<file path="config.mk">
export PLATFORM = ihp-sg13g2
export DESIGN_NAME = fc_layer_seq_flat
export DESIGN_NICKNAME = d
export VERILOG_FILES = /design/src/rtl/fc_pkg.sv /design/src/rtl/fc_layer_seq_if.sv /design/src/rtl/fc_hs_stage.sv /design/src/rtl/fc_layer_seq.sv /design/src/flat_wrapper.sv
export SDC_FILE = /design/constraint.sdc
export NUM_CORES = 1
export LEC_CHECK = 0
export ABC_AREA = 1
export BUFFER_PORTS_ARGS = -buffer_cell sg13g2_buf_2
export CORE_ASPECT_RATIO = 1.4
export CORE_MARGIN = 30
export CORE_UTILIZATION = 40
export DETAILED_ROUTE_END_ITERATION = 6
export GPL_ROUTABILITY_DRIVEN = 1
export GPL_TIMING_DRIVEN = 1
export HOLD_SLACK_MARGIN = 0.06
export PLACE_DENSITY_LB_ADDON = 0.1
export SETUP_SLACK_MARGIN = 0.3
export SYNTH_ARGS = -nofsm -noshare
export SYNTH_HDL_FRONTEND = slang
export SYNTH_HIERARCHICAL = 1
export SYNTH_SLANG_ARGS = --single-unit
</file>
<file path="constraint.sdc">
create_clock -name clk -period 1.65 [get_ports clk]
set_input_delay 0 -clock clk [delete_from_list [all_inputs] [get_ports clk]]
set_output_delay 0 -clock clk [all_outputs]
set_load 0.02 [all_outputs]
</file>
<file path="src/rtl/fc_pkg.sv">
// Shared types and constants for the fully-connected layer run sequencer.
package fc_pkg;

    localparam int unsigned ERR_W = 2;

    localparam logic [ERR_W-1:0] ERR_NONE = 2'd0;
    localparam logic [ERR_W-1:0] ERR_CTRL = 2'd1;
    localparam logic [ERR_W-1:0] ERR_CIM  = 2'd2;
    localparam logic [ERR_W-1:0] ERR_FUNC = 2'd3;

    typedef enum logic [2:0] {
        FR_IDLE,
        FR_LD_ACK,
        FR_LD_RUN,
        FR_CIM_WAIT,
        FR_CM_ACK,
        FR_CM_RUN,
        FR_HALT
    } front_state_e;

    typedef enum logic [2:0] {
        BK_IDLE,
        BK_FN_WAIT,
        BK_FN_ACK,
        BK_FN_RUN,
        BK_HALT
    } back_state_e;

    typedef enum logic [1:0] {
        HS_IDLE,
        HS_ACK,
        HS_RUN
    } hs_state_e;

endpackage

</file>
<file path="src/rtl/fc_layer_seq_if.sv">
// Handshake bundle between the sequencer, the previous/next layer and the fc stages.
interface fc_layer_seq_if #(
    parameter int unsigned CNT_WIDTH = 16
);
    import fc_pkg::*;

    logic                 i_req;
    logic                 o_ack;
    logic                 o_start;
    logic                 i_ctrl_busy;
    logic                 o_cim_start;
    logic                 i_cim_busy;
    logic                 o_func_start;
    logic                 i_func_busy;
    logic                 i_next_busy;
    logic                 o_busy;
    logic                 o_done;
    logic                 o_error;
    logic [ERR_W-1:0]     o_err_code;
    logic [CNT_WIDTH-1:0] o_run_count;

    // Environment side: previous layer, stages and next layer.
    modport master (
        output i_req, i_ctrl_busy, i_cim_busy, i_func_busy, i_next_busy,
        input  o_ack, o_start, o_cim_start, o_func_start,
        input  o_busy, o_done, o_error, o_err_code, o_run_count
    );

    // Sequencer side.
    modport slave (
        input  i_req, i_ctrl_busy, i_cim_busy, i_func_busy, i_next_busy,
        output o_ack, o_start, o_cim_start, o_func_start,
        output o_busy, o_done, o_error, o_err_code, o_run_count
    );

endinterface

</file>
<file path="src/rtl/fc_hs_stage.sv">
// Pulse-start / busy-ack tracker: flags the busy rise, the busy fall and an ack timeout.
module fc_hs_stage
    import fc_pkg::*;
#(
    parameter int unsigned ACK_TIMEOUT = 16
) (
    input  logic clk,
    input  logic rst,
    input  logic start,
    input  logic busy,
    output logic ack_c,
    output logic done_c,
    output logic timeout_c
);

    localparam int unsigned TMO_W = (ACK_TIMEOUT > 2) ? $clog2(ACK_TIMEOUT) : 1;
    // busy is sampled in the ACK_TIMEOUT-1 cycles after the pulse; the error
    // register then shows the timeout exactly ACK_TIMEOUT cycles after the pulse.
    localparam logic [TMO_W-1:0] TMO_LAST = TMO_W'(ACK_TIMEOUT - 2);

    hs_state_e        state_q, state_d;
    logic [TMO_W-1:0] cnt_q, cnt_d;

    always_ff @(posedge clk) begin
        if (rst) begin
            state_q <= HS_IDLE;
            cnt_q   <= '0;
        end else begin
            state_q <= state_d;
            cnt_q   <= cnt_d;
        end
    end

    always_comb begin
        state_d   = state_q;
        cnt_d     = cnt_q;
        ack_c     = 1'b0;
        done_c    = 1'b0;
        timeout_c = 1'b0;
        unique case (state_q)
            HS_IDLE: begin
                if (start) begin
                    state_d = HS_ACK;
                    cnt_d   = '0;
                end
            end
            HS_ACK: begin
                if (busy) begin
                    ack_c   = 1'b1;
                    state_d = HS_RUN;
                end else if (cnt_q == TMO_LAST) begin
                    timeout_c = 1'b1;
                    state_d   = HS_IDLE;
                end else begin
                    cnt_d = cnt_q + 1'b1;
                end
            end
            HS_RUN: begin
                if (!busy) begin
                    done_c  = 1'b1;
                    state_d = HS_IDLE;
                end
            end
            default: state_d = HS_IDLE;
        endcase
    end

endmodule

</file>
<file path="src/rtl/fc_layer_seq.sv">
// Run-level sequencer for one fc layer: load -> CIM compute (front FSM), func (back FSM),
// linked by a one-deep token that marks a CIM result waiting for the func stage.
module fc_layer_seq
    import fc_pkg::*;
#(
    parameter int unsigned OVERLAP     = 1,
    parameter int unsigned ACK_TIMEOUT = 16,
    parameter int unsigned CNT_WIDTH   = 16
) (
    input  logic           clk,
    input  logic           rst,
    fc_layer_seq_if.slave  bus
);

    localparam bit OVL = (OVERLAP != 0);

    front_state_e         front_q, front_d;
    back_state_e          back_q, back_d;
    logic                 token_q, token_d;
    logic                 ack_q, ack_d;
    logic                 start_q, start_d;
    logic                 cim_start_q, cim_start_d;
    logic                 func_start_q, func_start_d;
    logic                 done_q, done_d;
    logic                 busy_q, busy_d;
    logic                 error_q, error_d;
    logic [ERR_W-1:0]     err_code_q, err_code_d;
    logic [CNT_WIDTH-1:0] run_count_q, run_count_d;

    logic token_set, token_clr, accept_ok, any_tmo;
    logic ctrl_ack, ctrl_done, ctrl_tmo;
    logic cim_ack, cim_done, cim_tmo;
    logic func_ack, func_done, func_tmo;

    fc_hs_stage #(.ACK_TIMEOUT(ACK_TIMEOUT)) u_hs_ctrl (
        .clk       (clk),
        .rst       (rst),
        .start     (start_q),
        .busy      (bus.i_ctrl_busy),
        .ack_c     (ctrl_ack),
        .done_c    (ctrl_done),
        .timeout_c (ctrl_tmo)
    );

    fc_hs_stage #(.ACK_TIMEOUT(ACK_TIMEOUT)) u_hs_cim (
        .clk       (clk),
        .rst       (rst),
        .start     (cim_start_q),
        .busy      (bus.i_cim_busy),
        .ack_c     (cim_ack),
        .done_c    (cim_done),
        .timeout_c (cim_tmo)
    );

    fc_hs_stage #(.ACK_TIMEOUT(ACK_TIMEOUT)) u_hs_func (
        .clk       (clk),
        .rst       (rst),
        .start     (func_start_q),
        .busy      (bus.i_func_busy),
        .ack_c     (func_ack),
        .done_c    (func_done),
        .timeout_c (func_tmo)
    );

    always_ff @(posedge clk) begin
        if (rst) begin
            front_q      <= FR_IDLE;
            back_q       <= BK_IDLE;
            token_q      <= 1'b0;
            ack_q        <= 1'b0;
            start_q      <= 1'b0;
            cim_start_q  <= 1'b0;
            func_start_q <= 1'b0;
            done_q       <= 1'b0;
            busy_q       <= 1'b0;
            error_q      <= 1'b0;
            err_code_q   <= ERR_NONE;
            run_count_q  <= '0;
        end else begin
            front_q      <= front_d;
            back_q       <= back_d;
            token_q      <= token_d;
            ack_q        <= ack_d;
            start_q      <= start_d;
            cim_start_q  <= cim_start_d;
            func_start_q <= func_start_d;
            done_q       <= done_d;
            busy_q       <= busy_d;
            error_q      <= error_d;
            err_code_q   <= err_code_d;
            run_count_q  <= run_count_d;
        end
    end

    assign any_tmo = ctrl_tmo | cim_tmo | func_tmo;

    // Serial mode only admits a new input once the previous result is fully consumed.
    assign accept_ok = !error_q && !any_tmo &&
                       (OVL || ((back_q == BK_IDLE) && !token_q));

    // Front FSM: input load then CIM compute.
    always_comb begin
        front_d     = front_q;
        ack_d       = 1'b0;
        start_d     = 1'b0;
        cim_start_d = 1'b0;
        token_set   = 1'b0;
        unique case (front_q)
            FR_IDLE: begin
                if (bus.i_req && accept_ok) begin
                    ack_d   = 1'b1;
                    start_d = 1'b1;
                    front_d = FR_LD_ACK;
                end
            end
            FR_LD_ACK: begin
                if (ctrl_tmo)      front_d = FR_HALT;
                else if (ctrl_ack) front_d = FR_LD_RUN;
            end
            FR_LD_RUN: begin
                if (ctrl_done) front_d = FR_CIM_WAIT;
            end
            FR_CIM_WAIT: begin
                // CIM output buffer is free only once func has taken it.
                if (!token_q && (back_q == BK_IDLE)) begin
                    cim_start_d = 1'b1;
                    front_d     = FR_CM_ACK;
                end
            end
            FR_CM_ACK: begin
                if (cim_tmo)      front_d = FR_HALT;
                else if (cim_ack) front_d = FR_CM_RUN;
            end
            FR_CM_RUN: begin
                if (cim_done) begin
                    token_set = 1'b1;
                    front_d   = FR_IDLE;
                end
            end
            FR_HALT: front_d = FR_HALT;
            default: front_d = FR_IDLE;
        endcase
    end

    // Back FSM: func stage, gated by next-layer back-pressure.
    always_comb begin
        back_d       = back_q;
        func_start_d = 1'b0;
        done_d       = 1'b0;
        token_clr    = 1'b0;
        run_count_d  = run_count_q;
        unique case (back_q)
            BK_IDLE: begin
                if (token_q) back_d = BK_FN_WAIT;
            end
            BK_FN_WAIT: begin
                if (!bus.i_next_busy) begin
                    func_start_d = 1'b1;
                    token_clr    = 1'b1;
                    back_d       = BK_FN_ACK;
                end
            end
            BK_FN_ACK: begin
                if (func_tmo)      back_d = BK_HALT;
                else if (func_ack) back_d = BK_FN_RUN;
            end
            BK_FN_RUN: begin
                if (func_done) begin
                    done_d      = 1'b1;
                    run_count_d = run_count_q + CNT_WIDTH'(1);
                    back_d      = BK_IDLE;
                end
            end
            BK_HALT: back_d = BK_HALT;
            default: back_d = BK_IDLE;
        endcase
    end

    // Token, sticky error and busy summary.
    always_comb begin
        token_d = token_q;
        if (token_set)      token_d = 1'b1;
        else if (token_clr) token_d = 1'b0;

        error_d    = error_q | any_tmo;
        err_code_d = err_code_q;
        if (err_code_q == ERR_NONE) begin
            if (ctrl_tmo)      err_code_d = ERR_CTRL;
            else if (cim_tmo)  err_code_d = ERR_CIM;
            else if (func_tmo) err_code_d = ERR_FUNC;
        end

        busy_d = (front_d != FR_IDLE) || (back_d != BK_IDLE) || token_d;
    end

    assign bus.o_ack        = ack_q;
    assign bus.o_start      = start_q;
    assign bus.o_cim_start  = cim_start_q;
    assign bus.o_func_start = func_start_q;
    assign bus.o_done       = done_q;
    assign bus.o_busy       = busy_q;
    assign bus.o_error      = error_q;
    assign bus.o_err_code   = err_code_q;
    assign bus.o_run_count  = run_count_q;

endmodule

</file>
<file path="src/flat_wrapper.sv">
// flat-port wrapper written by rule: the top's interface ports become plain ports
module fc_layer_seq_flat import fc_pkg::*;
#(
    parameter int unsigned OVERLAP     = 1,
    parameter int unsigned ACK_TIMEOUT = 16,
    parameter int unsigned CNT_WIDTH   = 16
)
  (clk, rst, bus_i_req, bus_i_ctrl_busy, bus_i_cim_busy, bus_i_func_busy, bus_i_next_busy, bus_o_ack, bus_o_start, bus_o_cim_start, bus_o_func_start, bus_o_busy, bus_o_done, bus_o_error, bus_o_err_code, bus_o_run_count);
  fc_layer_seq_if #(.CNT_WIDTH(CNT_WIDTH)) bus_i ();
  input  logic clk;
  input  logic rst;
  input wire logic [$bits(bus_i.i_req)-1:0] bus_i_req;
  input wire logic [$bits(bus_i.i_ctrl_busy)-1:0] bus_i_ctrl_busy;
  input wire logic [$bits(bus_i.i_cim_busy)-1:0] bus_i_cim_busy;
  input wire logic [$bits(bus_i.i_func_busy)-1:0] bus_i_func_busy;
  input wire logic [$bits(bus_i.i_next_busy)-1:0] bus_i_next_busy;
  output wire logic [$bits(bus_i.o_ack)-1:0] bus_o_ack;
  output wire logic [$bits(bus_i.o_start)-1:0] bus_o_start;
  output wire logic [$bits(bus_i.o_cim_start)-1:0] bus_o_cim_start;
  output wire logic [$bits(bus_i.o_func_start)-1:0] bus_o_func_start;
  output wire logic [$bits(bus_i.o_busy)-1:0] bus_o_busy;
  output wire logic [$bits(bus_i.o_done)-1:0] bus_o_done;
  output wire logic [$bits(bus_i.o_error)-1:0] bus_o_error;
  output wire logic [$bits(bus_i.o_err_code)-1:0] bus_o_err_code;
  output wire logic [$bits(bus_i.o_run_count)-1:0] bus_o_run_count;
  assign bus_i.i_req = bus_i_req;
  assign bus_i.i_ctrl_busy = bus_i_ctrl_busy;
  assign bus_i.i_cim_busy = bus_i_cim_busy;
  assign bus_i.i_func_busy = bus_i_func_busy;
  assign bus_i.i_next_busy = bus_i_next_busy;
  assign bus_o_ack = bus_i.o_ack;
  assign bus_o_start = bus_i.o_start;
  assign bus_o_cim_start = bus_i.o_cim_start;
  assign bus_o_func_start = bus_i.o_func_start;
  assign bus_o_busy = bus_i.o_busy;
  assign bus_o_done = bus_i.o_done;
  assign bus_o_error = bus_i.o_error;
  assign bus_o_err_code = bus_i.o_err_code;
  assign bus_o_run_count = bus_i.o_run_count;
  fc_layer_seq #(.OVERLAP(OVERLAP), .ACK_TIMEOUT(ACK_TIMEOUT), .CNT_WIDTH(CNT_WIDTH)) u_core (.clk(clk), .rst(rst), .bus(bus_i));
endmodule
</file>
* After elaboration in Yosys (flattened, before gate mapping)
Cells that the tools add are included.
Storage, ports and cells: bits of input ports 7, logic and storage cells 167, register bits 49
Operators by class: bitwise logic cells 6, reduce and logical (&&, ||, !) cells 31, mux-type cells 75, add/subtract/negate cells 4, equal/unequal tests 34
Operators by type and width (count):
- 3-bit 2-to-1 mux | 13
- 4-bit 2-to-1 mux | 9
- 1-bit 2-to-1 mux | 30
- 2-bit 2-to-1 mux | 15
- 4-bit one-hot mux with 2 select lines | 3
- 3-bit one-hot mux with 7 select lines | 1
- 2-bit inequality test (second input constant) | 9
- 2-bit one-hot mux with 3 select lines | 3
- 16-bit by 1-bit adder with 16-bit output (second input constant) | 1
- 3-bit one-hot mux with 5 select lines | 1
- 4-bit by 1-bit adder with 4-bit output (second input constant) | 3
- 3-bit by 2-bit == test with 1-bit output (second input constant) | 4
- 3-bit == test (second input constant) | 4
- 4-bit == test (second input constant) | 3
- 4-bit AND reduction | 3
- 3-bit inequality test (second input constant) | 3
- 3-bit AND reduction | 3
- 3-bit nonzero test | 3
- 2-bit zero test | 4
- 2-bit by 1-bit == test with 1-bit output (second input constant) | 3
- 2-bit == test (second input constant) | 3
- 3-bit by 1-bit == test with 1-bit output (second input constant) | 2
- 3-bit zero test | 2
- 2-bit by 1-bit inequality test with 1-bit output (second input constant) | 3
- other kinds (8) | 22

* Logic depth before layout (Yosys ltp)
Gate-level depths: netlist of run 1.
depth after elaboration 14, depth in mapped cells 13

* Hierarchy
The synthesis of run 1 kept the hierarchy.
By module, submodules not included:
- fc_layer_seq | area an instance 2756.0 um^2, times used 1, cells an instance 179, sequential area each 1518.7 um^2
- fc_hs_stage | area an instance 707.6 um^2, times used 3, cells an instance 56, sequential area each 293.9 um^2

* Worst setup path before layout of run 1
Ideal clock, no wire load.
kind flip-flop to flip-flop, start register u_core.u_hs_func.state_q[1], end register u_core.run_count_q[14], in the netlist u_core/bus.o_run_count[14], stages on the path, launching flop included 12, library setup time 121 ps, required time 1529 ps, arrival time 1270 ps, buffers on the path 0, setup slack 260 ps, cell sequence dfrbpq_1 > inv_4 > nor3_1 > nor2b_2 > inv_4 > nor3_2 > nand4_1 > nor3_2 > nand2_2 > nor2b_2 > nor2_1 > nor2_1
On the way: word-level cells in the longest chain between the ends 3
Ends and longest elaborated chain:
- start, declared | RTL line fc_hs_stage.sv:21 | hs_state_e state_q, state_d;
- start signal, assigned | RTL line fc_hs_stage.sv:29 | state_q <= state_d;
- 2-bit == test | RTL line fc_hs_stage.sv:40 | unique case (state_q)
- 1-bit 2-to-1 mux | RTL line fc_hs_stage.sv:40
- via u_core.func_done | RTL line fc_layer_seq.sv:33 | logic func_ack, func_done, func_tmo;
- 2-bit AND reduction (no line)
- end signal, assigned | RTL line fc_layer_seq.sv:91 | run_count_q <= run_count_d;
- end, declared | RTL line fc_layer_seq.sv:28 | logic [CNT_WIDTH-1:0] run_count_q, run_count_d;
The timed path passes the listed nets, and every way through them passes these cells. A chain may end at the register's enable or synchronous reset.

* Worst setup path in the final report of run 1
start register u_core.u_hs_func.state_q[1], end register u_core.run_count_q[15], in the netlist u_core/bus.o_run_count[15]
The elaborated chain is that of the path after synthesis.

==> results of run 1 <==
## cell type report
class	instances	share of cell area
clock buffers	9	0.0216
clock inverters	7	0.00631
inverters	56	0.0610
multi-input cells	234	0.351
flip-flops and latches	49	0.400
tie cells	49	0.0589
repair buffers	69	0.101
## worst max path at each step
| stage | start | end | cells past startpoint |
|---|---|---|---|
| 2_1_floorplan | u_core/bus.o_run_count[3] | u_core/bus.o_run_count[14] | 10 |
| 3_3_place_gp | u_core/u_hs_func/state_q[1] | u_core/bus.o_run_count[14] | 11 |
| 3_5_place_dp | u_core/u_hs_func/state_q[1] | u_core/bus.o_run_count[14] | 11 |
| 4_1_cts | u_core/u_hs_func/state_q[1] | u_core/bus.o_run_count[14] | 11 |
| 5_1_grt | u_core/bus.o_run_count[0] | u_core/bus.o_run_count[15] | 10 |
| 6_report | u_core/u_hs_func/state_q[1] | u_core/bus.o_run_count[15] | 11 |
## cell usage after synthesis
library cell  number
a21o_1             1
a21oi_1            9
a21oi_2            3
a22oi_1            2
and2_1             2
buf_1              4
dfrbpq_1          49
inv_1             45
inv_4             11
nand2_1           41
nand2_2           11
nand2b_1           5
nand3_1           22
nand3b_1           1
nand4_1            9
nor2_1            62
nor2_2             9
nor2b_1           13
nor2b_2            2
nor3_1            28
nor3_2             4
nor4_1             2
o21ai_1            8
tiehi              4
## cells by family (layout without fill, tap and decap cells)
| family | count (synthesis) | in the layout | share of synthesized area |
|---|---|---|---|
| flip-flops | 49 | 49 | 0.492 |
| AND/OR/NAND/NOR | 211 | 211 | 0.374 |
| other | 4 | 49 | 0.00595 |
| AO/OA/AOI/OAI | 23 | 23 | 0.0476 |
| buffers and inverters | 60 | 141 | 0.0807 |
## state kept, by name, indices dropped and copies added, names as in the netlist
| register | count |
|---|---|
| u_core/u_hs_cim/cnt_q | 4 |
| u_core/u_hs_ctrl/state_q | 2 |
| u_core/front_q | 3 |
| u_core/u_hs_func/cnt_q | 4 |
| u_core/back_q | 3 |
| u_core/bus.o_func_start | 1 |
| u_core/bus.o_busy | 1 |
| u_core/u_hs_func/state_q | 2 |
| u_core/bus.o_run_count | 16 |
| u_core/bus.o_start | 1 |
| u_core/bus.o_err_code | 2 |
| u_core/bus.o_cim_start | 1 |
| u_core/bus.o_error | 1 |
| u_core/u_hs_cim/state_q | 2 |
| u_core/u_hs_ctrl/cnt_q | 4 |
| u_core/token_q | 1 |
| u_core/bus.o_done | 1 |
## worst max-delay path, stage by stage (launching register included)
cell	delay, ns
dfrbpq_2	0.21
inv_4	0.03
nor3_2	0.07
nor2b_2	0.17
inv_4	0.04
nor3_2	0.11
nand4_1	0.18
nor3_2	0.17
buf_2	0.12
nand4_1	0.08
nand2_1	0.05
nor2b_1	0.03
## layer usage
layer | share of wire | up-vias | track usage
Metal1 | - | 1344 | -
Metal2 | 0.62 | 1008 | 0.122
Metal3 | 0.37 | 47 | 0.0543
Metal4 | 0.018 | 0 | 0
Metal5 | 0 | - | 0
## where the power goes
part	switching [mW]	internal [mW]	total [mW]
clock network	0.273	0.214	0.487
logic	0.0548	0.0302	0.0850
registers	0.00484	1.61	1.62
total	0.333	1.86	2.19
## timing repair
| item | CTS | global route |
|---|---|---|
| setup buffers | 21 | 6 |
| resized for setup | 5 | 14 |
| pin swaps | 8 | 14 |
| hold endpoints to repair | 5 | 0 |
| hold buffers | 5 | 0 |
| setup endpoints to repair | 6 | 10 |
==> run_results.csv, run 1 <==
group,metric,value,unit
status,outcome,"complete, no violations",
finish,nFillCells,753,
finish,seqCellArea,0.00241,sq mm
clock_tree,cts_sinks,49,
worst_setup_path,path_max_fanout,4,
timing,tns,0,ns
power_and_ir_drop,p_per_area,363,mW/mm^2
floorplanning,std_cell_rows,34,
timing,setup_ws,0.251,ns
finish,finalNonFillerCells,473,
finish,layout_commonest_cell,"nor2_1",
finish,drive_gt1_frac,0.222,
worst_setup_path,rr_worst_depth,11,
clock_tree,cts_inserted_buffers,9,
global_routing,grt_pass1_wl,14.0,mm
finish,final_util,0.507,
timing,min_period,1.40,ns
placed_design,placed_area,0.00552,sq mm
timing,tightest_slew,0.231,ns
hold_path,worstHoldStart,"rst",
clock_tree,clockBufferDepth,2,
global_routing,grt-ovfl-total,0,
route,metal4_length,157,um
floorplanning,taps,0,
placed_design,place_congestion,0.479,
worst_setup_path,cp-start-kind,"register",
logic_synthesis,synth_area_per_cell,14.1,sq um
route,vias,2399,
logic_synthesis,synthCells,347,
timing,drv_slew,0,
floorplanning,start_util,0.410,
global_routing,grt_max_degree,9,
floorplanning,die_w,153,um
finish,diodes,0,
finish,layout_common_cells,"nor2_1, inv_1, tiehi, dfrbpq_1, nand2_1",
floorplanning,fp.dieArea,0.0292,sq mm
hold_path,holdCritPathClass,"input port to register",
timing,slew-limit-headroom,0.908,
placed_design,pre_cts_slack,0.123,ns
route,dr_wl_metal3,3.11,mm
floorplanning,die_y,191,um
finish,post-route-cell-area,0.00604,sq mm
global_routing,grt_pass1_vias,2329,
timing,rsz0062_at_grt,"true",
logic_synthesis,yosys.area.top_type,"dfrbpq_1",
route,ant_nets,0,
hold_path,hold-path-cell-count,3,
route,avgRoutedWirePerCell,18.0,um
route,wirelength,8.52,mm
worst_setup_path,r2r_setup_slack,0.25,ns
placed_design,port_buffers,31,
worst_setup_path,arrival,1.52,ns
clock_tree,cts_tree,"done",
logic_synthesis,ys_seq_area_frac,0.492,
global_routing,grtUsageTotal,0.0421,
power_and_ir_drop,power,2.19,mW
timing,hold_viol_final,0,
worst_setup_path,r2r_start,"u_core/u_hs_func/state_q[1]",
route,drt_iter0_drc,92,
floorplanning,core_area,0.0119,sq mm
logic_synthesis,synth_cell_type_count,24,
floorplanning,num_io_pins,32,
worst_setup_path,worstSetupEndpointType,"register",
logic_synthesis,synthTopCellsByArea,"dfrbpq_1, nor2_1, nand2_1",
finish,syn_to_final_growth,23.7,%
power_and_ir_drop,max-vdd-ir-drop,2550,uV
worst_setup_path,r2r-end,"u_core/bus.o_run_count[15]",
placed_design,dp_cells,425,
timing,fmax,0.715,GHz
placed_design,dp_hpwl,6.46,mm
clock_tree,clk_latency,0.23,ns
logic_synthesis,yosys.area.top_type_share,0.492,
global_routing,antenna_found_initial,0,
timing,fin_crit_sh,0.848,
clock_tree,clock-root-buffer,"buf_4",
job,cap_viol_max_count,0,
finish,multi_input_area,0.00212,sq mm
timing,fin_skew,0.00567,ns
timing,fin_hold_ws,0.0810,ns
logic_synthesis,synth-seq-cells,49,
route,drc,0,
finish,nNetsFinal,475,
clock_tree,htree_levels,3,
timing,setup_viol,0,
power_and_ir_drop,p_leak,379,nW
logic_synthesis,synth_area,0.00488,sq mm
route,firstDrtPassIters,4,
hold_path,hold_path_end,"u_core/u_hs_cim/cnt_q[2]",
route,wl_metal2,5.25,mm
logic_synthesis,ys_warn_count,7,
timing,drv_fanout,0,
worst_setup_path,path_class,"register to register",
clock_tree,path_clk_slew,0.05,ns
route,viasPerCell,5.07,
worst_setup_path,worstPathRequired,1.77,ns
Power figures use the tool's default switching activity.
==> run 2, diff against run 1 <==
==> constraint.sdc (replaced) <==
create_clock -name clk -period 1.3 [get_ports clk]
set_input_delay 0 -clock clk [delete_from_list [all_inputs] [get_ports clk]]
set_output_delay 0 -clock clk [all_outputs]
set_load 0.02 [all_outputs]
==> run_results.csv, run 2 (same netlist as run 1, synthesis figures left out) <==
group,metric,value,unit
global_routing,antenna_found_initial,0,
global_routing,grt-ovfl-total,0,
global_routing,grt_pass1_wl,14.5,mm
timing,tightest_slew,0.206,ns
worst_setup_path,rr_worst_depth,13,
worst_setup_path,worst-path-stages,13,
finish,layout_common_cells,"buf_1, tiehi, buf_2, nor2_1, inv_1",
power_and_ir_drop,power,2.79,mW
route,firstDrtPassIters,4,
worst_setup_path,r2r_start,"u_core/u_hs_func/state_q[1]",
global_routing,grt_max_degree,9,
power_and_ir_drop,p_leak,347,nW
worst_setup_path,arrival,1.50,ns
route,vias,2594,
finish,largest_reg_flops,16,
global_routing,grtUsageTotal,0.0433,
power_and_ir_drop,max-vdd-ir-drop,4810,uV
route,drt_iter0_drc,79,
finish,diodes,0,
worst_setup_path,cp_common_cell,"nor2_2",
clock_tree,clk_latency,0.23,ns
hold_path,hold_path_end,"u_core/token_q",
global_routing,grt_pass1_vias,2459,
clock_tree,cts_sinks,49,
worst_setup_path,r2r_setup_slack,-0.08,ns
clock_tree,cts_inserted_buffers,9,
worst_setup_path,path_class,"register to register",
worst_setup_path,worstPathRequired,1.42,ns
status,violations,"setup timing",
floorplanning,core_area,0.0119,sq mm
timing,setup_viol,7,
clock_tree,path_clk_slew,0.05,ns
hold_path,hold-path-cell-count,4,
power_and_ir_drop,p_per_area,416,mW/mm^2
timing,drv_slew,0,
route,avgRoutedWirePerCell,17.6,um
finish,syn_to_final_growth,37.7,%
floorplanning,std_cell_rows,34,
clock_tree,clock-root-buffer,"buf_4",
route,viasPerCell,4.88,
power_and_ir_drop,power.internal,2.36,mW
timing,rsz0062_at_grt,"true",
finish,layout_commonest_cell,"buf_1",
power_and_ir_drop,p_sw,0.432,mW
worst_setup_path,path_cells,"buf_1, buf_2, nor2_2, nand2_2, nor2_2, inv_2, nand3_1, nor2_2, nand4_1, a21oi_1, nor3_2, nor2_2, a21o_1",
status,outcome,"finished with violations",
floorplanning,start_util,0.410,
hold_path,worstHoldStart,"bus_i_cim_busy",
placed_design,place_congestion,0.488,
timing,fin_crit_sh,1.06,
finish,nNetsFinal,534,
power_and_ir_drop,sw_frac_of_total,0.155,
worst_setup_path,r2r-end,"u_core/bus.o_busy",
power_and_ir_drop,pwr-share-seq,0.735,
timing,drv_fanout,0,
timing,hold_viol_final,0,
timing,fmax,0.725,GHz
timing,min_period,1.38,ns
job,cap_viol_max_count,0,
floorplanning,num_io_pins,32,
worst_setup_path,cp-start-kind,"register",
placed_design,port_buffers,31,
finish,drive_gt1_frac,0.320,
worst_setup_path,crit_path_max_incr_delay,0.20,ns
floorplanning,taps,0,
timing,setup_ws,-0.0795,ns
power_and_ir_drop,p_clk_frac,0.222,
timing,slew-limit-headroom,0.918,
clock_tree,clockBufferDepth,2,
worst_setup_path,crit_slowest_cell,"dfrbpq_2",
floorplanning,fp.dieArea,0.0292,sq mm
route,wirelength,9.38,mm
power_and_ir_drop,comb_power_share,0.043,
worst_setup_path,path_max_fanout,3,
placed_design,dp_hpwl,6.89,mm
worst_setup_path,crit_family,"simple AND/OR/NAND/NOR gates",
floorplanning,die_w,153,um
route,drc,0,
worst_setup_path,worstSetupEndpointType,"register",
clock_tree,cts_tree,"done",
floorplanning,die_y,191,um
placed_design,pre_cts_slack,-0.0342,ns
clock_tree,htree_levels,3,
timing,fin_skew,0.00487,ns
worst_setup_path,critPathBufInv,3,
route,ant_nets,0,
hold_path,holdCritPathClass,"input port to register",
[run 2: power groups by stage]
stage	Sequential, mW	Clock (mW)	Combinational [mW]
finish	2.06	0.620	0.119
global route	2.05	0.704	0.134
CTS	2.05	0.657	0.107
detailed placement	2.08	0	0.0966
global placement	2.08	0	0.0964
floorplan	2.09	0	0.0583
[run 2: how the worst max path moves through the flow]
stage / end / slack, ns / start
global placement: u_core/bus.o_busy / -0.04 / u_core/u_hs_func/state_q[1]
finish: u_core/bus.o_busy / -0.08 / u_core/u_hs_func/state_q[1]
floorplan: u_core/bus.o_run_count[14] / -0.02 / u_core/bus.o_run_count[1]
detailed placement: u_core/bus.o_run_count[14] / -0.03 / u_core/u_hs_func/state_q[1]
global route: u_core/bus.o_run_count[15] / -0.16 / u_core/u_hs_func/state_q[1]
CTS: u_core/bus.o_run_count[14] / -0.05 / u_core/u_hs_func/state_q[1]
[run 2: layout make-up]
| class | instances | area [sq um] |
|---|---|---|
| Timing Repair Buffer | 128 | 1070 |
| Inverter | 56 | 390 |
| Clock buffer | 9 | 131 |
| Fill cell | 707 | 5190 |
| Sequential cell | 49 | 2430 |
| Multi-Input combinational cell | 234 | 2300 |
| Tie cell | 49 | 356 |
| Clock inverter | 7 | 38.1 |
[run 2: repair_timing]
action	in CTS	in global routing
pin swaps	14	27
hold buffers	5	0
hold endpoints to repair	5	0
setup buffers	23	29
endpoints found under the setup margin	19	28
gates cloned	0	0
gates resized for setup	24	54
[run 2: tightest hold or removal path, delay by kind of cell]
family                 cells  cell delay, ns
and+or+nand+nor            2            0.09
buffers and inverters      1            0.07
AOI/OAI and AO/OA          1            0.10
[run 2: stage by stage]
step	setup TNS (ns)	utilization	instances	hold WS (ns)	cell area, sq um
finish	-0.357	0.564	532	0.0640	6720
global route	-1.09	0.564	532	0.0651	6720
CTS	-0.134	0.527	503	0.0585	6270
detailed placement	-0.115	0.486	459	0.207	5780
global placement	-0.0728	0.486	459	0.215	5780
floorplan	-0.0460	-	392	0.0499	5240
[run 2: per-layer routing]
layer	up-vias	wire length (um)	GRT usage
Metal5	-	0	0
Metal4	0	287	0.000775
Metal3	51	3320	0.0555
Metal2	1090	5770	0.125
Metal1	1453	-	-
==> run 3, diff against run 2 <==
--- a/config.mk
+++ b/config.mk
@@ -15,6 +15,7 @@
 export GPL_TIMING_DRIVEN = 1
 export HOLD_SLACK_MARGIN = 0.06
 export PLACE_DENSITY_LB_ADDON = 0.1
+export REMOVE_ABC_BUFFERS = 1
 export SETUP_SLACK_MARGIN = 0.3
 export SYNTH_ARGS = -nofsm -noshare
 export SYNTH_HDL_FRONTEND = slang
==> run_results.csv, run 3 (same netlist as run 1, synthesis figures left out) <==
group,metric,value,unit
clock_tree,path_clk_slew,0.05,ns
placed_design,dp_hpwl,6.82,mm
floorplanning,die_y,191,um
worst_setup_path,cp_common_cell,"nor3_2",
worst_setup_path,r2r_start,"u_core/u_hs_func/state_q[1]",
worst_setup_path,crit_slowest_cell,"dfrbpq_2",
floorplanning,core_area,0.0119,sq mm
worst_setup_path,worstPathRequired,1.43,ns
worst_setup_path,crit_path_max_incr_delay,0.21,ns
worst_setup_path,path_class,"register to register",
worst_setup_path,arrival,1.50,ns
floorplanning,num_io_pins,32,
floorplanning,fp.dieArea,0.0292,sq mm
finish,drive_gt1_frac,0.330,
clock_tree,cts_sinks,49,
route,dr_wl_metal3,3.64,mm
clock_tree,clock-root-buffer,"buf_4",
job,cap_viol_max_count,0,
route,wirelength,9.56,mm
status,violations,"setup timing",
finish,nNetsFinal,532,
worst_setup_path,rr_worst_depth,11,
route,firstDrtPassIters,4,
timing,slew-limit-headroom,0.918,
route,ant_nets,0,
floorplanning,taps,0,
clock_tree,cts_tree,"done",
hold_path,hold-path-cell-count,5,
floorplanning,std_cell_rows,34,
finish,layout_common_cells,"buf_1, tiehi, buf_2, nor2_1, inv_1",
timing,drv_fanout,0,
global_routing,grt_pass1_wl,14.9,mm
finish,diodes,0,
worst_setup_path,path_max_fanout,4,
placed_design,place_congestion,0.487,
hold_path,holdCritPathClass,"input port to register",
route,viasPerCell,4.81,
worst_setup_path,worstSetupEndpointType,"register",
clock_tree,cts_inserted_buffers,9,
worst_setup_path,r2r-end,"u_core/bus.o_run_count[15]",
global_routing,grt-ovfl-total,0,
route,vias,2547,
global_routing,grtUsageTotal,0.0437,
power_and_ir_drop,power,2.80,mW
route,drt_iter0_drc,113,
power_and_ir_drop,p_per_area,412,mW/mm^2
clock_tree,clk_latency,0.24,ns
worst_setup_path,critPathCapture,"u_core/bus.o_run_count[15]",
floorplanning,die_w,153,um
global_routing,grt_pass1_vias,2571,
timing,fin_crit_sh,1.06,
clock_tree,clockBufferDepth,2,
finish,largest_reg_flops,16,
timing,tns,-0.414,ns
timing,drv_slew,0,
global_routing,antenna_found_initial,0,
timing,rsz0062_at_grt,"true",
timing,setup_viol,10,
finish,layout_commonest_cell,"buf_1",
global_routing,grt_max_degree,9,
clock_tree,htree_levels,3,
placed_design,port_buffers,31,
finish,syn_to_final_growth,39.0,%
timing,min_period,1.38,ns
status,outcome,"finished with violations",
floorplanning,start_util,0.410,
worst_setup_path,r2r_setup_slack,-0.08,ns
route,avgRoutedWirePerCell,18.0,um
worst_setup_path,path_cells,"inv_4, nor3_2, nor2b_2, inv_4, nor3_2, nand4_1, nor3_2, buf_1, nand4_1, nand2_1, nor2b_1",
timing,setup_ws,-0.0754,ns
power_and_ir_drop,max-vdd-ir-drop,3880,uV
worst_setup_path,cp-start-kind,"register",
route,wl_metal2,5.75,mm
timing,fin_skew,0.00624,ns
worst_setup_path,crit_start,"u_core/u_hs_func/state_q[1]",
timing,tightest_slew,0.205,ns
timing,hold_viol_final,0,
power_and_ir_drop,p_leak,342,nW
route,metal4_length,162,um
timing,fmax,0.727,GHz
route,drc,0,
-- run 3: cell count changes in the layout (fill, tap and decap cells not counted), moves of 4 or more --
cell      change
dfrbpq_2      -4
buf_8         +4
dfrbpq_1      +4
buf_1         -7
-- run 3: critical path, delay by kind of cell, from the launching register on --
family / cells / cell delay [ns]
and+or+nand+nor: 8 / 0.86
DFF: 1 / 0.21
buffers and inverters: 3 / 0.19
-- run 3: repair_timing --
item | CTS | global route
gates resized for setup | 51 | 50
setup endpoints to repair | 23 | 33
setup buffers | 30 | 19
pin swaps | 23 | 30
hold buffers | 5 | 0
endpoints found under the hold margin | 9 | 0
-- run 3: report_power, final --
group | total [mW] | internal (mW) | switching, mW
sequential | 2.05 | 2.05 | 0.00528
clock | 0.623 | 0.272 | 0.352
combinational | 0.122 | 0.0444 | 0.0771
-- run 3: area by class of cell --
| cell class | count | area (sq um) |
|---|---|---|
| clock inverter | 7 | 38.1 |
| multi-input combinational | 234 | 2310 |
| clock buffer | 9 | 131 |
| timing repair buffer | 126 | 1120 |
| tie | 49 | 356 |
| sequential | 49 | 2420 |
| fill | 712 | 5120 |
| inverter | 56 | 403 |
-- run 3: how the worst min path moves through the flow --
stage	from	end	slack [ns]
after floorplan	rst	u_core/u_hs_cim/cnt_q[2]	0.05
after global placement	rst	u_core/bus.o_run_count[13]	0.22
after detailed placement	rst	u_core/bus.o_run_count[13]	0.22
after CTS	bus_i_cim_busy	u_core/front_q[1]	0.07
after global routing	bus_i_cim_busy	u_core/front_q[1]	0.08
final	bus_i_cim_busy	u_core/front_q[1]	0.07
-- run 3: per-stage QoR --
| stage | utilization | instance area [sq um] | hold slack, ns | std cells | setup WS, ns |
|---|---|---|---|---|---|
| 2_1_floorplan | - | 5180 | 0.0499 | 388 | -0.0902 |
| 3_3_place_gp | 0.484 | 5760 | 0.217 | 460 | -0.0556 |
| 3_5_place_dp | 0.484 | 5760 | 0.218 | 460 | -0.0958 |
| 4_1_cts | 0.537 | 6400 | 0.0728 | 511 | -0.0214 |
| 5_1_grt | 0.570 | 6780 | 0.0750 | 530 | -0.168 |
| 6_report | 0.570 | 6780 | 0.0748 | 530 | -0.0754 |
-- run 3: layer usage --
layer,GRT usage,up-vias,share of wire
Metal4,0,0,0.017
Metal3,0.0645,34,0.38
Metal2,0.116,1059,0.60
Metal5,0,-,0
Metal1,-,1454,-
